===== src/rtl/sram_pkg.sv =====
// Shared definitions for the SRAM data-port arbiter: window defaults,
// the in-flight response tag and the window decode helper.
package sram_pkg;

    localparam logic [31:0] SRAM_BASE_ADDR_DEF = 32'h8000_0000;
    localparam logic [31:0] SRAM_END_ADDR_DEF  = 32'h8000_C000;

    // One tag per accepted request: who asked, and whether it missed the window.
    typedef struct packed {
        logic owner;
        logic err;
    } sram_rsp_tag_t;

    // Base is inclusive, limit is exclusive.
    function automatic logic addr_in_window(input logic [31:0] addr,
                                            input logic [31:0] base,
                                            input logic [31:0] lim);
        return (addr >= base) && (addr < lim);
    endfunction

endpackage


===== src/rtl/obi_rsp_fifo.sv =====
// In-order tag FIFO that remembers owner/error of every accepted request
// until its response has been delivered.
module obi_rsp_fifo
    import sram_pkg::*;
#(
    parameter int DEPTH = 2
) (
    input  logic          clk_i,
    input  logic          rst_i,
    input  logic          push_i,
    input  sram_rsp_tag_t push_tag_i,
    input  logic          pop_i,
    output logic          full_o,
    output logic          empty_o,
    output sram_rsp_tag_t head_o
);

    localparam int PW = (DEPTH > 1) ? $clog2(DEPTH) : 1;

    logic [PW-1:0] wptr_reg;
    logic [PW-1:0] rptr_reg;
    logic [PW:0]   count_reg;
    sram_rsp_tag_t mem_reg [DEPTH];

    logic push_ok;
    logic pop_ok;

    assign full_o  = (count_reg == (PW+1)'(DEPTH));
    assign empty_o = (count_reg == '0);
    assign head_o  = mem_reg[rptr_reg];
    assign push_ok = push_i && !full_o;
    assign pop_ok  = pop_i && !empty_o;

    // Tag storage; entries are cleared on reset so a dropped flight leaves no residue.
    always_ff @(posedge clk_i or posedge rst_i) begin
        if (rst_i) begin
            for (int i = 0; i < DEPTH; i++) begin
                mem_reg[i] <= '0;
            end
        end else if (push_ok) begin
            mem_reg[wptr_reg] <= push_tag_i;
        end
    end

    // Pointers wrap naturally because DEPTH is a power of two.
    always_ff @(posedge clk_i or posedge rst_i) begin
        if (rst_i) begin
            wptr_reg  <= '0;
            rptr_reg  <= '0;
            count_reg <= '0;
        end else begin
            if (push_ok) begin
                wptr_reg <= wptr_reg + 1'b1;
            end
            if (pop_ok) begin
                rptr_reg <= rptr_reg + 1'b1;
            end
            case ({push_ok, pop_ok})
                2'b10:   count_reg <= count_reg + 1'b1;
                2'b01:   count_reg <= count_reg - 1'b1;
                default: count_reg <= count_reg;
            endcase
        end
    end

endmodule


===== src/rtl/sram_d_obi_arbiter.sv =====
// Two-master round-robin OBI arbiter in front of the SRAM data port.
// Requests outside the SRAM window are absorbed here and answered with err.
module sram_d_obi_arbiter
    import sram_pkg::*;
#(
    parameter logic [31:0] SRAM_BASE_ADDR = SRAM_BASE_ADDR_DEF,
    parameter logic [31:0] SRAM_END_ADDR  = SRAM_END_ADDR_DEF,
    parameter int          FIFO_DEPTH     = 2
) (
    input  logic        clk_i,
    input  logic        rst_i,
    input  logic        m0_req_i,
    output logic        m0_gnt_o,
    input  logic [31:0] m0_addr_i,
    input  logic        m0_we_i,
    input  logic [3:0]  m0_be_i,
    input  logic [31:0] m0_wdata_i,
    output logic        m0_rvalid_o,
    output logic [31:0] m0_rdata_o,
    output logic        m0_err_o,
    input  logic        m1_req_i,
    output logic        m1_gnt_o,
    input  logic [31:0] m1_addr_i,
    input  logic        m1_we_i,
    input  logic [3:0]  m1_be_i,
    input  logic [31:0] m1_wdata_i,
    output logic        m1_rvalid_o,
    output logic [31:0] m1_rdata_o,
    output logic        m1_err_o,
    output logic        s_req_o,
    input  logic        s_gnt_i,
    output logic [31:0] s_addr_o,
    output logic        s_we_o,
    output logic [3:0]  s_be_o,
    output logic [31:0] s_wdata_o,
    input  logic        s_rvalid_i,
    input  logic [31:0] s_rdata_i
);

    logic [1:0]    req_v;
    logic [1:0]    legal_v;
    logic [1:0]    elig_v;
    logic [1:0]    gnt_v;
    logic [1:0]    rvalid_v;
    logic [31:0]   addr_v  [2];
    logic [31:0]   wdata_v [2];
    logic [3:0]    be_v    [2];
    logic [1:0]    we_v;

    logic          rr_last_reg;
    logic          just_rst_reg;
    logic          sel;
    logic          sel_legal;
    logic          any_elig;
    logic          hs;
    logic          fifo_full;
    logic          fifo_empty;
    logic          rsp_fire;
    logic [31:0]   rdata_fwd;
    sram_rsp_tag_t head;
    sram_rsp_tag_t push_tag;

    assign req_v      = {m1_req_i, m0_req_i};
    assign we_v       = {m1_we_i, m0_we_i};
    assign addr_v[0]  = m0_addr_i;
    assign addr_v[1]  = m1_addr_i;
    assign wdata_v[0] = m0_wdata_i;
    assign wdata_v[1] = m1_wdata_i;
    assign be_v[0]    = m0_be_i;
    assign be_v[1]    = m1_be_i;

    // Window decode and eligibility per master; nothing is eligible while in reset.
    for (genvar gi = 0; gi < 2; gi++) begin : g_master
        assign legal_v[gi] = addr_in_window(addr_v[gi], SRAM_BASE_ADDR, SRAM_END_ADDR);
        assign elig_v[gi]  = req_v[gi] && !fifo_full && !rst_i;
    end

    // Arbitration and request mux; illegal requests are granted locally without s_req_o.
    always_comb begin
        any_elig  = |elig_v;
        sel       = (&elig_v) ? ~rr_last_reg : elig_v[1];
        sel_legal = legal_v[sel];
        s_req_o   = any_elig && sel_legal;
        hs        = any_elig && (sel_legal ? s_gnt_i : 1'b1);
        gnt_v     = 2'b00;
        gnt_v[sel] = hs;
        s_addr_o  = s_req_o ? addr_v[sel]  : 32'h0;
        s_we_o    = s_req_o ? we_v[sel]    : 1'b0;
        s_be_o    = s_req_o ? be_v[sel]    : 4'h0;
        s_wdata_o = s_req_o ? wdata_v[sel] : 32'h0;
        push_tag.owner = sel;
        push_tag.err   = !sel_legal;
    end

    assign m0_gnt_o = gnt_v[0];
    assign m1_gnt_o = gnt_v[1];

    // Remember the last winner; reset to 1 so master 0 wins the first conflict.
    always_ff @(posedge clk_i or posedge rst_i) begin
        if (rst_i) begin
            rr_last_reg <= 1'b1;
        end else if (hs) begin
            rr_last_reg <= sel;
        end
    end

    obi_rsp_fifo #(
        .DEPTH (FIFO_DEPTH)
    ) u_rsp_fifo (
        .clk_i      (clk_i),
        .rst_i      (rst_i),
        .push_i     (hs),
        .push_tag_i (push_tag),
        .pop_i      (rsp_fire),
        .full_o     (fifo_full),
        .empty_o    (fifo_empty),
        .head_o     (head)
    );

    // Response demux: error heads answer at once, legal heads wait for the SRAM.
    always_comb begin
        rsp_fire    = !fifo_empty && (head.err || s_rvalid_i);
        rdata_fwd   = (rsp_fire && !head.err) ? s_rdata_i : 32'h0;
        rvalid_v    = 2'b00;
        rvalid_v[head.owner] = rsp_fire;
    end

    assign m0_rvalid_o = rvalid_v[0];
    assign m1_rvalid_o = rvalid_v[1];
    assign m0_rdata_o  = rvalid_v[0] ? rdata_fwd : 32'h0;
    assign m1_rdata_o  = rvalid_v[1] ? rdata_fwd : 32'h0;
    assign m0_err_o    = rvalid_v[0] && head.err;
    assign m1_err_o    = rvalid_v[1] && head.err;

    // Marks the first cycle after reset, when a stale SRAM response may still arrive.
    always_ff @(posedge clk_i or posedge rst_i) begin
        if (rst_i) begin
            just_rst_reg <= 1'b1;
        end else begin
            just_rst_reg <= 1'b0;
        end
    end

    // An SRAM response with no legal request waiting is a protocol violation.
    a_rvalid_expected: assert property (@(posedge clk_i) disable iff (rst_i)
        (s_rvalid_i && !just_rst_reg) |-> (!fifo_empty && !head.err));

endmodule


===== config.mk =====
export PLATFORM = asap7
export DESIGN_NAME = sram_d_obi_arbiter
export DESIGN_NICKNAME = d
export VERILOG_FILES = /design/src/rtl/sram_pkg.sv /design/src/rtl/obi_rsp_fifo.sv /design/src/rtl/sram_d_obi_arbiter.sv
export SDC_FILE = /design/constraint.sdc
export NUM_CORES = 1
export LEC_CHECK = 0
export BUFFER_PORTS_ARGS = -buffer_cell BUFx2_ASAP7_75t_R
export CAP_MARGIN = 40
export CORE_ASPECT_RATIO = 0.7
export CORE_UTILIZATION = 33
export CORNER = BC
export DETAILED_ROUTE_END_ITERATION = 10
export PLACE_DENSITY = 0.92
export SLEW_MARGIN = 0
export SYNTH_ARGS = -nofsm -noshare
export SYNTH_HDL_FRONTEND = slang
export SYNTH_SLANG_ARGS = --single-unit

===== constraint.sdc =====
# times in ps, capacitances in fF
create_clock -name clk_i -period 205 [get_ports clk_i]
set_input_delay 10.25 -clock clk_i [delete_from_list [all_inputs] [get_ports clk_i]]
set_output_delay 10.25 -clock clk_i [all_outputs]
set_load 1 [all_outputs]

**Word-level counts from Yosys, hierarchy flattened**

Index checks and enable logic that the tools add are counted.

- Logic and storage cells: 93
- Output and inout bits: 140
- Flip-flop bits (word level): 9
- Input bits: 176

- $add $sub $neg: 4
- Reduce and logical (&&, ||, !) cells: 27
- Muxes and demuxes: 33
- Bitwise logic cells: 6
- Eq/ne operators: 3
- $lt $le $gt $ge: 12

Operators with widths:

| kind | count |
|---|---|
| 32-bit two-way mux | 11 |
| 32-bit greater-or-equal comparator (second input constant) | 2 |
| 32-bit < comparator (second input constant) | 2 |
| 1-bit logical AND | 17 |
| 4-bit two-way mux | 4 |
| 1-bit two-way mux | 9 |
| 2-bit two-way mux | 4 |
| 2-bit greater-or-equal comparator (second input constant) | 3 |
| 1-bit inverter with 2-bit output | 3 |
| 1-bit zero test | 5 |
| 2-bit bitwise AND | 2 |
| 4-bit bitwise mux | 1 |
| 2-bit == test (second input constant) | 2 |
| 1-bit by 2-bit < comparator with 1-bit output (second input constant) | 2 |
| 2-bit case mux with 2 select lines | 1 |
| 1-bit adder (second input constant) | 2 |
| 2-bit by 1-bit adder with 2-bit output (second input constant) | 1 |
| 1-bit demux with 1-bit select | 2 |
| 2-bit demux with 1-bit select | 1 |
| 2-bit by 1-bit == test with 1-bit output (second input constant) | 1 |
| 1-bit greater-or-equal comparator (second input constant) | 2 |
| 2-bit zero test | 1 |
| 2-bit by 1-bit < comparator with 1-bit output (second input constant) | 1 |
| 2-bit AND reduction | 1 |
| 5 further kinds | 5 |

**Logic depth before layout (Yosys ltp)**

- Word-level depth: 13
- Depth in mapped cells: 8
- Depth with buffers taken out: 6

**Cells and area by module**

Synthesis repeated with hierarchy kept, for this count alone.

- Cell total of the unflattened synthesis: 357
- Area total of the unflattened synthesis: 37.471 µm²

Modules (own cells, without submodules):

| module | cells an instance | instances | area each (µm²) | sequential area each (µm²) |
|---|---|---|---|---|
| sram_d_obi_arbiter | 311 | 1 | 30.953 | 0.379 |
| obi_rsp_fifo | 46 | 1 | 6.517 | 3.033 |

**Worst setup path after synthesis**

Ideal clock, no wire load.

- Path kind: reg2out
- Start point: register u_rsp_fifo.count_reg[0]
- End point: output port s_addr_o[10]
- Stages on the path, launching flop included: 7
- Required time: 194.8 ps
- Buffers on the path: 1
- Data arrival time: 195.4 ps
- Path slack: -0.6 ps
- Cells stage by stage: DFFASRHQNx1 AOI21x1 AO221x2 OA33x2 NOR2x1 BUFx2 AND2x2

- Longest elaborated chain between the ends: 11
- Elaborated cells between the ends (all ways): 17
- Classes of those cells: eq/ne (1); mux (7); bitwise (1); reduce/logical (8)

Ends and longest elaborated chain:

| item | line | source |
|---|---|---|
| from (decl) | obi_rsp_fifo.sv:22 | `logic [PW:0] count_reg;` |
| from (signal assigned) | obi_rsp_fifo.sv:59 | `2'b10: count_reg <= count_reg + 1'b1;` |
| from (signal assigned) | obi_rsp_fifo.sv:60 | `2'b01: count_reg <= count_reg - 1'b1;` |
| from (signal assigned) | obi_rsp_fifo.sv:61 | `default: count_reg <= count_reg;` |
| 2-bit == test * | obi_rsp_fifo.sv:28 | `assign full_o = (count_reg == (PW+1)'(DEPTH));` |
| 1-bit zero test * | sram_d_obi_arbiter.sv:75 | `assign elig_v[gi] = req_v[gi] && !fifo_full && !rst_i;` |
| 1-bit logical AND (2 in a row) | sram_d_obi_arbiter.sv:75 |  |
| 2-bit AND reduction | sram_d_obi_arbiter.sv:81 | `sel = (&elig_v) ? ~rr_last_reg : elig_v[1];` |
| 1-bit two-way mux | sram_d_obi_arbiter.sv:81 |  |
| 1-bit inverter with 2-bit output (implied by the code) | sram_d_obi_arbiter.sv:87 | `s_addr_o = s_req_o ? addr_v[sel] : 32'h0;` |
| 32-bit two-way mux (implied by the code) (3 in a row) | sram_d_obi_arbiter.sv:87 |  |
| 32-bit two-way mux * | sram_d_obi_arbiter.sv:87 |  |
| to (decl) | sram_d_obi_arbiter.sv:32 | `output logic [31:0] s_addr_o,` |

Every way passes the cells marked *; elsewhere a longest branch is shown, timed or not. The select of a mux whose other input is x is not followed.

**Worst setup path after layout**

- Start point: register u_rsp_fifo.count_reg[1]
- End point: output port s_wdata_o[25]

- Longest elaborated chain between the ends: 11
- Elaborated cells between the ends (all ways): 17
- Classes of those cells: eq/ne (1); mux (7); bitwise (1); reduce/logical (8)

Ends and longest elaborated chain:

| item | line | source |
|---|---|---|
| 2-bit == test * | obi_rsp_fifo.sv:28 |  |
| 1-bit zero test * | sram_d_obi_arbiter.sv:75 |  |
| 1-bit logical AND (2 in a row) | sram_d_obi_arbiter.sv:75 |  |
| 2-bit AND reduction | sram_d_obi_arbiter.sv:81 |  |
| 1-bit two-way mux | sram_d_obi_arbiter.sv:81 |  |
| 1-bit inverter with 2-bit output (implied by the code) | sram_d_obi_arbiter.sv:90 | `s_wdata_o = s_req_o ? wdata_v[sel] : 32'h0;` |
| 32-bit two-way mux (implied by the code) (3 in a row) | sram_d_obi_arbiter.sv:90 |  |
| 32-bit two-way mux * | sram_d_obi_arbiter.sv:90 |  |
| to (decl) | sram_d_obi_arbiter.sv:35 | `output logic [31:0] s_wdata_o,` |

Marked as above.

==> impl_metrics.yaml <==
pwr:
  p_switching_mw: 0.652
  combPwrFrac: 0.870
  internal-power_mw: 0.923
  p_leak_nw: 44.3
  p_per_area_nw_per_um2: 25500
  ir_worst_vdd_mv: 12.3
  pwr-share-seq: 0.088
  power_frac_clock: 0.042
  sw_frac_of_total: 0.414
  p_total_mw: 1.57
floorplan:
  die_x_um: 14.1
  rows: 30
  core_um2: 97.1
  die-area_um2: 147
  die_h_um: 10.4
  start_util: 0.346
  pin_count: 316
global_routing:
  use_m3: 0.229
  busiest_layer: "M2"
  grt_pass1_vias: 4611
  grt_usage: 0.119
  grt_pass1_wl_um: 2280
  grt_max_degree: 65
  use_m4: 0.0473
  overflow: 0
  grt_use_m2: 0.233
finish:
  multi_input_area_um2: 26.1
  layout_common_cells: "BUFx2 (233), AND3x1 (122), BUFx3 (85)"
  fillCellCount: 537
  antenna_cells: 0
  nets: 847
  largest_reg_flops: 4
  layout.cells.most_common: "BUFx2"
  drive_above_1_share: 0.642
  register_area_um2: 3.41
  area_growth_pct: 83.9
route:
  firstDrtPassIters: 3
  drtAntennaViolNets: 0
  drc: 0
  drt_first_iter_violations: 235
  wl_per_cell_um: 2.15
  viasPerCell: 6.80
  dr_total_vias: 4962
  routed_wirelength_um: 1570
sta:
  finalCritPeriodShare: 1.19
  grt_setup_unrepaired: "true"
  setup_ws_ps: -38.9
  slew_viol_final: 0
  clock_skew_ps: 0.891
  post-route-min-period_ps: 244
  fmax_mhz: 4100
  maxSlewHeadroom: 0.643
  final_hold_viol_count: 0
  setup_violations: 131
  worstMarginPinSlew_ps: 114
outcome:
  status: "finished, violations left"
  violations: "setup timing"
clocking:
  htree_num_levels: 1
  clock_sinks: 9
  clkTransAtPathRegs_ps: 11
  cts_inserted_buffers: 3
  clock_path_buffers: 2
  root_buffer: "BUFx4"
  cts_tree: "built"
  clock_latency_ps: 35
placed_design:
  hpwl_um: 1220
  gp_congestion: 0.607
  portBuffers: 300
  dp_slack_ps: -9.26
yosys:
  ys_types: 29
  ys_ff_latch: 9
  synth_area_um2: 33.6
  syn_inst: 355
  ys_warn_count: 1
  postSynthAreaPerCell_um2: 0.0945
  ys_seq_area_frac: 0.102
setup_path:
  r2r_cells: 10
  crit_fanout: 38
  r2r_end: "u_rsp_fifo.count_reg[1]"
  path_class: "flop to output port"
  cp.arrival_ps: 234
  reg2reg_slack_ps: -18
  crit_path_start_kind: "flop"
  crit_path_end_kind: "output port"
  crit_required_ps: 195
  reg2reg_from: "u_rsp_fifo.count_reg[1]"
min_path:
  hp-class: "input port to asynchronous set/reset pin"
run:
  maxCapViolations: 0
==> synthesized netlist by cell type <==
cell type      n  area share
OR2x4          1      0.0035
OR5x1          3       0.010
AO221x2        1      0.0048
AO21x2         3      0.0091
BUFx6f         1      0.0043
AO21x1        56        0.15
OA211x2        2      0.0070
AOI21x1        2      0.0070
OR3x4          1      0.0039
OA33x2         1      0.0043
TIEHIx1        1      0.0013
OR3x1          1      0.0026
INVx1         11       0.014
AND3x1       122        0.32
OA21x2         4       0.012
OAI21x1        5       0.017
BUFx3          2      0.0052
BUFx2         51        0.11
NOR2x1         1      0.0026
NAND2x1        6       0.016
XOR2x2         1      0.0048
OR2x2          1      0.0026
XNOR2x2        3       0.014
TIELOx1        1      0.0013
OR4x1          3      0.0091
OR4x2          3       0.010
DFFASRHQNx1    9        0.10
AO221x1        1      0.0043
AND2x2        58        0.15
==> critical path, cell delays in order (launching register included) <==
cell         delay [ps]
DFFASRHQNx1          45
INVx2                10
AOI21x1              12
BUFx3                16
NAND2x1               8
OA33x2               34
NOR2x2               14
BUFx12f              19
AND2x2               18
BUFx2                13
==> per-layer routing <==
metal | wire length [µm] | up-vias
M1 | - | 1832
M2 | 455 | 2367
M3 | 713 | 535
M4 | 221 | 228
M5 | 177 | 0
M6 | 0 | 0
M7 | 0 | -
==> power groups by stage <==
stage	sequential [mW]	clock, mW	combinational [mW]
after global routing	0.141	0.0691	1.41
after CTS	0.138	0.0654	1.29
after floorplan	0.139	0	0.713
after global placement	0.138	0	0.964
after detailed placement	0.138	0	0.982
final	0.139	0.0655	1.37
==> per-stage QoR <==
stage / utilization / instances / area, µm² / TNS [ps] / hold WS [ps]
after global placement: 0.577 / 701 / 56.0 / -222 / 25.3
after detailed placement: 0.577 / 701 / 56.0 / -352 / 26.9
after global routing: 0.636 / 730 / 61.7 / -4275 / 4.02
after floorplan: - / 377 / 34.6 / 0 / 7.35
final: 0.636 / 730 / 61.7 / -3520 / 3.72
after CTS: 0.624 / 725 / 60.6 / -3024 / 2.95
==> worst max path at each step <==
stage / cells after the start / end / slack, ps / start
after floorplan: 8 / m1_rdata_o[10] / 5 / u_rsp_fifo.rptr_reg
after global placement: 8 / s_wdata_o[26] / -7 / u_rsp_fifo.count_reg[1]
after detailed placement: 8 / s_wdata_o[25] / -9 / u_rsp_fifo.count_reg[1]
after CTS: 8 / s_addr_o[13] / -33 / u_rsp_fifo.count_reg[1]
after global routing: 9 / s_wdata_o[25] / -42 / u_rsp_fifo.count_reg[1]
final: 9 / s_wdata_o[25] / -39 / u_rsp_fifo.count_reg[1]
==> kinds of logic (layout without fill, tap and decap cells) <==
family | count (synthesis) | count (layout) | share of synthesized area
flip-flops | 9 | 9 | 0.102
other | 2 | 24 | 0.00261
XOR/XNOR | 4 | 4 | 0.0191
AO/OA/AOI/OAI | 75 | 75 | 0.212
buffers and inverters | 65 | 358 | 0.135
AND/OR/NAND/NOR | 200 | 200 | 0.530
==> repair_timing <==
action,4_1_cts,5_1_grt
gates cloned,9,0
endpoints found under the hold margin,11,0
pin swaps,47,31
resized for setup,103,18
hold buffers,2,0
setup buffers,9,5
setup endpoints to repair,124,130
==> final cells by class <==
type	count	area share
clock buffers	4	0.00614
inverters	11	0.00803
multi-input cells	279	0.422
flip-flops and latches	9	0.0553
well taps	60	0.0283
tie cells	24	0.0170
repair buffers	343	0.463
Power figures use the tool's default switching activity.
